--- src/rtl/mat3_mult_ctrl.sv ---
// Sequencer for C = A x B on 3x3 signed 8-bit matrices using one external registered multiplier.
// 27 issue cycles, products tagged through one stage to the accumulator; C[n] written in cycle 3n+5, done in cycle 30.
module mat3_mult_ctrl #(
  parameter int ACC_W = 18
) (
  input  logic                    clk,
  input  logic                    rst_n,
  input  logic                    start,
  output logic                    busy,
  output logic                    done,
  output logic [3:0]              a_addr,
  output logic [3:0]              b_addr,
  input  logic signed [7:0]       a_data,
  input  logic signed [7:0]       b_data,
  output logic signed [7:0]       mul_a,
  output logic signed [7:0]       mul_b,
  output logic                    mul_load,
  input  logic signed [15:0]      mul_m,
  output logic                    c_we,
  output logic [3:0]              c_addr,
  output logic signed [ACC_W-1:0] c_data
);

  typedef enum logic [1:0] {IDLE, RUN, DRAIN, DONE} state_t;

  state_t                  r_state, w_state_nxt;
  logic [1:0]              r_i, r_j, r_k;
  logic [1:0]              w_i_nxt, w_j_nxt, w_k_nxt;
  logic                    r_vld;
  logic [1:0]              r_ti, r_tj, r_tk;
  logic signed [ACC_W-1:0] r_acc;
  logic signed [ACC_W-1:0] w_prod;
  logic signed [ACC_W-1:0] w_acc_nxt;
  logic                    r_c_we;
  logic [3:0]              r_c_addr;
  logic signed [ACC_W-1:0] r_c_data;

  assign a_addr = {2'b00, r_i} * 4'd3 + {2'b00, r_k};
  assign b_addr = {2'b00, r_k} * 4'd3 + {2'b00, r_j};
  assign mul_a  = a_data;
  assign mul_b  = b_data;

  assign w_prod    = {{(ACC_W-16){mul_m[15]}}, mul_m};
  assign w_acc_nxt = (r_tk == 2'd0) ? w_prod : r_acc + w_prod;

  assign c_we   = r_c_we;
  assign c_addr = r_c_addr;
  assign c_data = r_c_data;

  always_comb begin
    w_state_nxt = r_state;
    w_i_nxt     = r_i;
    w_j_nxt     = r_j;
    w_k_nxt     = r_k;
    busy        = 1'b0;
    done        = 1'b0;
    mul_load    = 1'b0;
    case (r_state)
      IDLE: begin
        if (start) begin
          w_state_nxt = RUN;
          w_i_nxt     = 2'd0;
          w_j_nxt     = 2'd0;
          w_k_nxt     = 2'd0;
        end
      end
      RUN: begin
        busy     = 1'b1;
        mul_load = 1'b1;
        // k fastest, then j, then i; leaving after (2,2,2) is issued
        if (r_k == 2'd2) begin
          w_k_nxt = 2'd0;
          if (r_j == 2'd2) begin
            w_j_nxt = 2'd0;
            if (r_i == 2'd2) begin
              w_i_nxt     = 2'd0;
              w_state_nxt = DRAIN;
            end else begin
              w_i_nxt = r_i + 2'd1;
            end
          end else begin
            w_j_nxt = r_j + 2'd1;
          end
        end else begin
          w_k_nxt = r_k + 2'd1;
        end
      end
      DRAIN: begin
        busy = 1'b1;
        if (r_c_we && r_c_addr == 4'd8) w_state_nxt = DONE;
      end
      DONE: begin
        busy        = 1'b1;
        done        = 1'b1;
        w_state_nxt = IDLE;
      end
      default: w_state_nxt = IDLE;
    endcase
  end

  always_ff @(posedge clk or negedge rst_n) begin
    if (!rst_n) begin
      r_state <= IDLE;
      r_i     <= 2'd0;
      r_j     <= 2'd0;
      r_k     <= 2'd0;
    end else begin
      r_state <= w_state_nxt;
      r_i     <= w_i_nxt;
      r_j     <= w_j_nxt;
      r_k     <= w_k_nxt;
    end
  end

  // The multiplier register is never reset, so r_vld alone decides whether mul_m is used.
  always_ff @(posedge clk or negedge rst_n) begin
    if (!rst_n) begin
      r_vld    <= 1'b0;
      r_ti     <= 2'd0;
      r_tj     <= 2'd0;
      r_tk     <= 2'd0;
      r_acc    <= '0;
      r_c_we   <= 1'b0;
      r_c_addr <= 4'd0;
      r_c_data <= '0;
    end else begin
      r_vld  <= mul_load;
      r_ti   <= r_i;
      r_tj   <= r_j;
      r_tk   <= r_k;
      r_c_we <= r_vld && (r_tk == 2'd2);
      if (r_vld) r_acc <= w_acc_nxt;
      if (r_vld && r_tk == 2'd2) begin
        r_c_addr <= {2'b00, r_ti} * 4'd3 + {2'b00, r_tj};
        r_c_data <= w_acc_nxt;
      end
    end
  end

endmodule

--- config.mk ---
export PLATFORM = asap7
export DESIGN_NAME = mat3_mult_ctrl
export DESIGN_NICKNAME = d
export VERILOG_FILES = /design/src/rtl/mat3_mult_ctrl.sv
export SDC_FILE = /design/constraint.sdc
export NUM_CORES = 1
export LEC_CHECK = 0
export ABC_AREA = 1
export BUFFER_PORTS_ARGS = -buffer_cell BUFx2_ASAP7_75t_R
export CORE_ASPECT_RATIO = 0.5
export CORE_MARGIN = 1
export CORE_UTILIZATION = 25
export CORNER = BC
export CTS_CLUSTER_DIAMETER = 10
export DETAILED_ROUTE_END_ITERATION = 6
export PLACE_DENSITY = 0.49
export SKIP_CTS_REPAIR_TIMING = 1
export SLEW_MARGIN = 15
export SYNTH_ARGS = -nofsm -noshare
export SYNTH_HDL_FRONTEND = slang
export SYNTH_SLANG_ARGS = --single-unit
--- constraint.sdc ---
# times in ps, capacitances in fF
create_clock -name clk -period 250 [get_ports clk]
set_input_delay 25 -clock clk [delete_from_list [all_inputs] [get_ports clk]]
set_output_delay 25 -clock clk [all_outputs]
set_load 1 [all_outputs]
==> summary.md, run 1 <==
| Metric | Value |
|---|---|
| CTS H-Tree Depth | 2 |
| Syn Std Cell Area | 65.7 sq um |
| Hpwl dp | around 1100 um |
| Longest Clk Path Bufs | 2 |
| Vias | 4451 |
| Final net count | roughly 650 |
| WL/cell | 1.97 um |
| Clock skew | 3.11 ps |
| Synth area leader | DFFASRHQNx1 |
| Clock-pin slew on the worst setup and hold paths | 17 ps |
| Final Hold Fails | 0 |
| Fin crit period | 237 ps |
| # setup viols final | 0 |
| Number of antenna diodes | 0 |
| Most numerous cell in the Yosys netlist | INVx1 |
| Post-route ant nets | 0 |
| First-pass GRT wire length | 2160 um |
| Rows | 42 |
| Leading post-synthesis cells by cell area | DFFASRHQNx1 32%, AOI21x1 11%, NOR2x1 8.5% |
| Area Growth Syn to Fin | 12.1% |
| CTS tree | done |
| Startpoint Class | register |
| Leakage power figure | approximately 44 nW |
| Ys flop type | DFFASRHQNx1 |
| Most frequent cells after synthesis | 85 x INVx1, 64 x AOI21x1, 64 x NOR2x1 |
| # clock sinks | 56 |
| Worst min-delay path class | input port to async pin |
| Synthesis-stage register bit count | between 50 and 60 |
| Async SR Flop Fraction | between 90% and 100% |
| Sequential area share after synthesis | between 30 and 40% |
| Worst R2R Setup Slack | 16 ps |
| Via density | 6.37 |
| Max-Cap Viols | 0 |
| Unrepaired setup endpoints after global routing | no |
| Final Cycle Share | 95.0% |
| DRT iter0 DRCs | 38 |
| CTS root buffer | BUFx8 |
| Die Ht | between 10 and 15 um |
| M4 Wirelength | approximately 64 um |
| Die X | between 20 and 25 um |
| Non-filler cells, final | between 600 and 700 |
| Ys Warns | 1 |
| Port-buffer cells | 52 |
| Pwr Density | about 8300 nW/um^2 |
| Initial Util | between 20% and 30% |
| Later-pin clock latency in the skew report | just under 40 ps |
| Hold_ws | ~3.2 ps |
| Num CTS Buffers | 5 |
| Synth top area share | 32.3% |
| Cell count of the worst reg-to-reg path | 9 |
| M3 WL post-DR | slightly above 600 um |
| Drt first pass iters | 2 |
| Distinct cells, synth | 32 |
| GRT Residual Overflow | 0 |
| Worst-path fanout max | 5 |
| Core footprint | around 260 sq um |
| Worst EP required | ~230 ps |
| Syn_area_per_cell | 0.124 sq um |
| Fraction of layout cells with a size suffix above 1 | about a quarter |
| Routed WL | ~1400 um |
| Largest net degree at the start of global routing | 32 |
| CP arrival | about 210 ps |
| Vias in the first global route | roughly 4100 |
| RD Place Congestion | approximately 0.55 |
| Slew headroom | between 60% and 70% |
| Setup crit end kind | primary output |
| Worst-Margin Slew | around 130 ps |
| Status | completed |
| Pins Over Slew Limit | 0 |
| CP Class | register to primary output |
| Post-route M2 wirelength | approximately 640 um |
| Post-route DRC | 0 |
| Fmax | approximately 4200 MHz |
| Setup_tns | 0 ps |
| DIE AREA | around 340 sq um |
| Global-route total usage across every layer | 5.12% |
| Post-Place Cells | between 600 and 700 |
| VDD IR-drop max | approximately 3.0 mV |
| I/O pin count | 85 |
| Mapped Cells | about 530 |
==> cells in the final DEF (no fill, tap or decap), types with 23 or more instances in the layout <==
cell type / count
INVx1: 84
NOR2x1: 64
AOI21x1: 64
DFFASRHQNx1: 56
TIEHIx1: 56
BUFx2: 52
NAND2x1: 45
AO21x1: 30
AND2x2: 25
OAI21x1: 24
XOR2x2: 23
==> final timing paths <==
| kind | startpoint | end |
|---|---|---|
| min | rst_n | c_data[13] |
| min reg2reg | c_data[11] | c_data[11] |
| min in group clk | mul_m[10] | r_acc[10] |
| max | r_i[0] | a_addr[1] |
| max in group asynchronous | rst_n | c_data[9] |
| max reg2reg | r_acc[1] | c_data[10] |
==> critical path, stage by stage, from the launching register on <==
cell	delay, ps
DFFASRHQNx1	52
INVx1	23
FAx1	43
INVx1	14
XOR2x2	26
BUFx2	13
==> report_power, final <==
part / switching (mW) / internal, mW
clock: 0.130 / 0.101
combinational: 0.0897 / 0.0503
sequential: 0.000873 / 0.239
total: 0.221 / 0.391
==> flip-flops by register name, summed over array words and instances, names as in the netlist <==
register and count:
r_state 2, r_ti 2, c_addr 4, r_i 2, r_k 2, c_we 1, r_vld 1, c_data 18
r_acc 18, r_tj 2, r_tk 2, r_j 2
==> layer usage <==
layer / GRT usage (%) / part of all wire (%)
M7: 0 / 0
M6: 0.0559 / 0.073
M5: 1.29 / 3.4
M4: 1.04 / 4.7
M3: 9.61 / 45
M2: 13.0 / 47
==> cells by family (layout without fill, tap and decap cells) <==
logic type	count (synthesis)	after routing	share of synthesized area (%)
AOI/OAI and AO/OA	135	135	22.6
xor gates and xnor gates	40	40	9.89
adders and majority gates	6	6	1.53
buffers and inverters	124	156	10.3
DFF	56	56	32.3
other	1	56	0.0665
and+or+nand+nor	166	166	23.4
==> layout make-up <==
cell class / instances / area [sq um]
Timing Repair Buffer: 61 / 4.64
Clock inverter: 3 / 0.510
Multi-Input combinational cell: 347 / 37.7
Fill cell: 1231 / 186
Tap cell: 84 / 2.45
Tie cell: 56 / 2.45
Sequential cell: 56 / 21.2
Clock buffer: 5 / 0.875
Inverter: 87 / 3.85
==> metrics by stage <==
| step | total power [mW] | util, % | worst slack [ps] | instance area, sq um |
|---|---|---|---|---|
| after global routing | 0.636 | 28.4 | 1.52 | 73.7 |
| final | 0.612 | 28.4 | 12.5 | 73.7 |
| after detailed placement | 0.388 | 27.8 | 17.7 | 72.3 |
| after CTS | 0.619 | 28.4 | 0.804 | 73.7 |
| after floorplan | 0.368 | - | 35.2 | 68.1 |
| after global placement | 0.388 | 27.8 | 22.7 | 72.3 |
No activity file was read; power rests on OpenSTA's default activity.
==> run 2: changes to the inputs <==
Settings changed: ABC_CLOCK_PERIOD_IN_PS from default to 250, CORE_UTILIZATION 25 to 58, PLACE_DENSITY 0.49 to 0.88.
==> run 2 against run 1 <==
  * Clock-buffer cell count grew 1
  * Clock skew is 0.22 ps higher
  * Sequential share of layout area grew 0.55 points
  * Cell count down 4.0%
  * Critical path depth stayed put
  * Register-to-register slack improved by 3 ps
  * Cell area is 1.9% lower
  * Sequential power barely moved
  * Combinational power barely moved
  * Hold slack improved by 0.23 ps
  * Non-clock buffer count rose by 2
  * Flip-flop and latch count unchanged
  * Critical path type unchanged
  * Critical endpoint unchanged
  * Largest power group unchanged
==> summary.md, run 2 (same netlist as run 1, synthesis figures left out) <==
| Metric | Value |
|---|---|
| Final Hold Fails | 0 |
| Combinational group share of total power | between 20 and 30% |
| Largest net degree at the start of global routing | 57 |
| Longest Clk Path Bufs | 2 |
| First-pass GRT wire length | ~1900 um |
| Startpoint Class | register |
| Number of antenna diodes | 0 |
| Later-pin clock latency in the skew report | 46 ps |
| Post-DP Area | a little over 70 sq um |
| Via density | approximately 6.7 |
| Switching power total | 0.202 mW |
| DIE AREA | ~160 sq um |
| Leakage power figure | approximately 43 nW |
| Fmax | around 4100 MHz |
| Clock skew | 3.33 ps |
| Max-Cap Viols | 0 |
| Bufs and invs on worst path | 3 |
| Final net count | about 650 |
| CP arrival | roughly 220 ps |
| Worst-Margin Slew | 213 ps |
| Design Area, Final | about 72 sq um |
| Post-route ant nets | 0 |
| Final Cycle Share | between 90% and 100% |
| Worst-path fanout max | 4 |
| CTS tree | done |
| Internal Power | 0.348 mW |
| Fraction of layout cells with a size suffix above 1 | approximately a quarter |
| Pwr Density | approximately 7600 nW/um^2 |
| RD Place Congestion | just under 0.6 |
| Post-route DRC | 0 |
| Worst R2R Setup Slack | about 19 ps |
| Most frequent cell on the critical path | INVx1 |
| Reg power frac | a little over two fifths |
| VDD IR-drop max | between 3 and 4 mV |
| CP cell instances | INVx1 -> FAx1 -> INVx1 -> XOR2x2 -> BUFx2 |
| Die X | ~17 um |
| Most frequent cells in the layout | 84 x INVx1, 64 x NOR2x1, 64 x AOI21x1 |
| Num CTS Buffers | 5 |
| CP Class | register to primary output |
| Initial Util | 60.1% |
| Stages on the worst setup path | 5 |
| Global-route total usage across every layer | roughly 9.2% |
| Clk pwr share | between 30% and 40% |
| Vias in the first global route | 4154 |
| Worst min-delay path class | input port to async pin |
| WL/cell | approximately 1.7 um |
| Status | completed |
| Vias | ~4500 |
| Routed WL | between 1000 and 1500 um |
| Largest delay share family, worst path | flip-flops |
| Clock-pin slew on the worst setup and hold paths | 24 ps |
| Commonest non-fill, non-tap cell in the layout | INVx1 |
| Sw Ratio | around 37% |
| Cell count of the worst reg-to-reg path | 9 |
| Setup crit end kind | primary output |
| Slew headroom | 33.3% |
| Hold_ws | 3.42 ps |
| Unrepaired setup endpoints after global routing | no |
| Slowest-stage cell, CP | DFFASRHQNx1 |
| Crit path largest cell delay | between 50 and 60 ps |
| Worst EP required | approximately 230 ps |
| Port-buffer cells | 52 |
| Fillers | between 500 and 600 |
| Drt first pass iters | 4 |
| I/O pin count | between 80 and 90 |
| Fin crit period | ~240 ps |
| Core footprint | approximately 110 sq um |
| DRT iter0 DRCs | roughly 120 |
| CTS H-Tree Depth | 2 |
| Hpwl dp | 913 um |
| GRT Residual Overflow | 0 |
| Rows | 27 |
| Die Ht | 9.53 um |
| # clock sinks | 56 |
| Pins Over Slew Limit | 0 |
| Area Growth Syn to Fin | 10.0% |
| CTS root buffer | BUFx4 |
| # setup viols final | 0 |
-- run 2: metal layers --
metal	wire length (um)	share of wire, %	GRT usage, %
M2	434	38	23.2
M3	529	46	17.1
M4	162	14	2.96
M5	31	2.7	1.56
M6	0	0	0
M7	0	0	0
-- run 2: metrics by stage --
stage / TNS, ps / instances / utilization, % / power (mW) / worst slack, ps
after CTS: -1.98 / 668 / 65.8 / 0.552 / -1.98
after floorplan: 0 / 583 / - / 0.368 / 35.2
after detailed placement: 0 / 660 / 65.1 / 0.385 / 22.9
after global placement: 0 / 660 / 65.1 / 0.384 / 25.6
final: 0 / 671 / 66.1 / 0.550 / 7.73
after global routing: 0 / 671 / 66.1 / 0.569 / 0.758
-- run 2: final timing paths --
kind                              end        from
max in group asynchronous  c_data[11]       rst_n
min                            r_k[1]       rst_n
min reg2reg                c_data[16]  c_data[16]
max reg2reg                 r_acc[10]    r_acc[1]
max                         a_addr[1]      r_i[1]
min in group clk            r_acc[10]   mul_m[10]
-- run 2: area by class of cell --
cell class | count | area [sq um] | area share [%]
inverter | 87 | 3.85 | 5.32
clock buffer | 6 | 0.583 | 0.806
timing repair buffer | 63 | 4.75 | 6.57
tap | 54 | 1.57 | 2.18
tie | 56 | 2.45 | 3.39
sequential | 56 | 21.2 | 29.4
clock inverter | 2 | 0.175 | 0.242
multi-input combinational | 347 | 37.7 | 52.1
-- run 2: power by group through the flow --
stage               registers (mW)  logic [mW]  clock network [mW]
finish                       0.240       0.138               0.172
global route                 0.240       0.145               0.184
floorplan                    0.247       0.121                   0
CTS                          0.239       0.138               0.175
global placement             0.247       0.137                   0
detailed placement           0.247       0.137                   0
==> run 3: changes to the inputs <==
Settings changed: ABC_AREA 1 to default.
==> run 3 against run 2 <==
  * The run now ends with setup timing unresolved
  * Hold slack lost 2.5 ps
  * Clock power is 9% higher
  * Area after synthesis up 1.3%
  * Synthesized cell count shrank 0.76%
  * Critical path depth increased by 6
  * Critical path type is now register to register
  * Highest routed layer unchanged
==> summary.md, run 3 <==
| Metric | Value |
|---|---|
| First-pass GRT wire length | 2040 um |
| Syn_area_per_cell | 0.127 sq um |
| Slowest-stage cell, CP | DFFASRHQNx1 |
| Worst min-delay path class | input port to async pin |
| Port-buffer cells | between 50 and 60 |
| CP Class | register to register |
| CP cell instances | INVx1 -> AND2x2 -> FAx1 -> MAJx2 -> OR3x2 -> BUFx6f -> NAND2x2 -> XNOR2x2 -> AND2x2 -> XNOR2x2 -> OA21x2 |
| Slew headroom | roughly 69% |
| Worst setup margin | -12.1 ps |
| GRT Residual Overflow | 0 |
| Routed WL | around 1300 um |
| Switching power total | 0.896 mW |
| M3 WL post-DR | approximately 610 um |
| Fillers | approximately 550 |
| Via density | 7.34 |
| Drt first pass iters | 4 |
| Pwr Density | 29700 nW/um^2 |
| Global-route total usage across every layer | 9.43% |
| Sequential area share after synthesis | roughly a third |
| Later-pin clock latency in the skew report | 47 ps |
| Post-route ant nets | 0 |
| Post-route DRC | 0 |
| Most frequent cells after synthesis | 67 x INVx1, 56 x DFFASRHQNx1, 41 x AND2x2 |
| Vias | a little over 5000 |
| Pins Over Slew Limit | 0 |
| Most frequent cells in the layout | 66 x INVx1, 56 x DFFASRHQNx1, 56 x TIEHIx1 |
| Ys Warns | 1 |
| Leading post-synthesis cells by cell area | DFFASRHQNx1 32%, XNOR2x2 6.5%, AND2x2 5.4% |
| Clock skew | about 3.8 ps |
| Max-Cap Viols | 0 |
| Total power | between 2 and 2.5 mW |
| Final Hold Fails | 0 |
| Worst-Margin Slew | between 100 and 150 ps |
| Final net count | 668 |
| Fin crit period | ~260 ps |
| Hpwl dp | around 960 um |
| Leakage power figure | between 40 and 50 nW |
| Worst EP required | ~290 ps |
| Startpoint Class | register |
| Worst-path fanout max | 5 |
| DIE AREA | 164 sq um |
| Post-layout utilization of the core | approximately 70% |
| Distinct cells, synth | 43 |
| Vias in the first global route | 4498 |
| Worst R2R Setup Slack | -12 ps |
| # setup viols final | 10 |
| Post-route M2 wirelength | between 400 and 500 um |
| Fmax | ~3800 MHz |
| Die X | ~17 um |
| Cell count of the worst reg-to-reg path | 11 |
| Area Growth Syn to Fin | 13.1% |
| VDD IR-drop max | around 7.3 mV |
| RD Place Congestion | around 0.58 |
| Combinational group share of total power | 65.0% |
| Mapped Cells | ~520 |
| Reg power frac | between 20% and 30% |
| Rows | 27 |
| Clk pwr share | roughly 8.4% |
| Num CTS Buffers | 5 |
| Seq. cell area | approximately 21 sq um |
| WL/cell | 1.85 um |
| Synth area leader | DFFASRHQNx1 |
| Syn Std Cell Area | about 67 sq um |
| CP arrival | about 300 ps |
| CTS H-Tree Depth | 2 |
| Area occupied by multi-input gates | between 30 and 40 sq um |
| Core footprint | between 100 and 150 sq um |
| Initial Util | between 60% and 70% |
| Failing checks | setup timing |
| # clock sinks | 56 |
| Number of antenna diodes | 0 |
| M4 Wirelength | approximately 160 um |
| Internal Power | between 1 and 1.5 mW |
| Ys flop type | DFFASRHQNx1 |
| Largest net degree at the start of global routing | 33 |
| Reg-to-reg startpoint | r_acc[0] |
| Unrepaired setup endpoints after global routing | yes |
| Synth top area share | about a third |
| Sw Ratio | between 40% and 50% |
| Synthesis-stage register bit count | between 50 and 60 |
| Commonest non-fill, non-tap cell in the layout | INVx1 |
| I/O pin count | 85 |
| Bufs and invs on worst path | 2 |
| DRT iter0 DRCs | about 140 |
| Worst R2R End | c_data[6] |
| Clock-pin slew on the worst setup and hold paths | 25 ps |
| Die Ht | ~9.6 um |
| Largest delay share family, worst path | simple AND/OR/NAND/NOR gates |
| Stages on the worst setup path | 11 |
| Async SR Flop Fraction | 100% |
| CTS root buffer | BUFx4 |
| Longest Clk Path Bufs | 2 |
| Final Cycle Share | 105% |
| Fraction of layout cells with a size suffix above 1 | about two fifths |
| Setup crit end kind | register |
| Most numerous cell in the Yosys netlist | INVx1 |
| Status | finished, violations left |
| Crit path largest cell delay | between 40 and 50 ps |
| CTS tree | done |
[run 3: layout make-up]
| type | count | area share (%) |
|---|---|---|
| inverter | 71 | 4.26 |
| clock buffer | 5 | 0.678 |
| multi-input combinational | 356 | 51.9 |
| timing repair buffer | 84 | 8.92 |
| tie | 56 | 3.25 |
| clock inverter | 3 | 0.697 |
| sequential | 56 | 28.2 |
| tap | 54 | 2.09 |
[run 3: how the worst max path moves through the flow]
stage              from  slack (ps)          to
2_1_floorplan  r_acc[0]         -14  c_data[10]
3_3_place_gp   r_acc[0]          -5  c_data[14]
3_5_place_dp   r_acc[0]          -9  c_data[14]
4_1_cts        r_acc[0]         -14  c_data[14]
5_1_grt        r_acc[0]         -19   r_acc[14]
6_report       r_acc[0]         -12   c_data[6]
[run 3: power by group through the flow]
stage / clock (mW) / sequential (mW) / combinational [mW]
final: 0.187 / 0.596 / 1.45
after global routing: 0.197 / 0.604 / 1.51
after CTS: 0.187 / 0.595 / 1.43
after detailed placement: 0 / 0.605 / 1.43
after global placement: 0 / 0.602 / 1.42
after floorplan: 0 / 0.591 / 1.21
[run 3: logic make-up after synthesis]
logic type                 count (synthesis)  synth area share [%]
AOI/OAI and AO/OA                        130                  22.2
xor gates and xnor gates                  37                  9.06
buffers and inverters                    111                  9.46
other                                      1                0.0657
and+or+nand+nor                          175                  24.3
adders and majority gates                 14                  3.09
DFF                                       56                  31.9
[run 3: through the flow]
step / setup TNS, ps / hold WS, ps / setup slack, ps / instances / cell area, sq um
6_report: -67.6 / 0.929 / -12.1 / 685 / 75.3
5_1_grt: -140 / 2.48 / -18.9 / 685 / 75.3
4_1_cts: -97.7 / -8.58 / -13.9 / 678 / 74.6
3_5_place_dp: -44.7 / 39.7 / -8.92 / 670 / 73.6
3_3_place_gp: -15.7 / 39.2 / -5.10 / 670 / 73.6
2_1_floorplan: -52.9 / 8.10 / -14.3 / 579 / 69.0
[run 3: metal layers]
metal	part of all wire [%]	track usage [%]
M7	0	0
M2	35	21.9
M4	13	2.37
M6	0	0
M3	48	18.9
M5	3.6	2.70
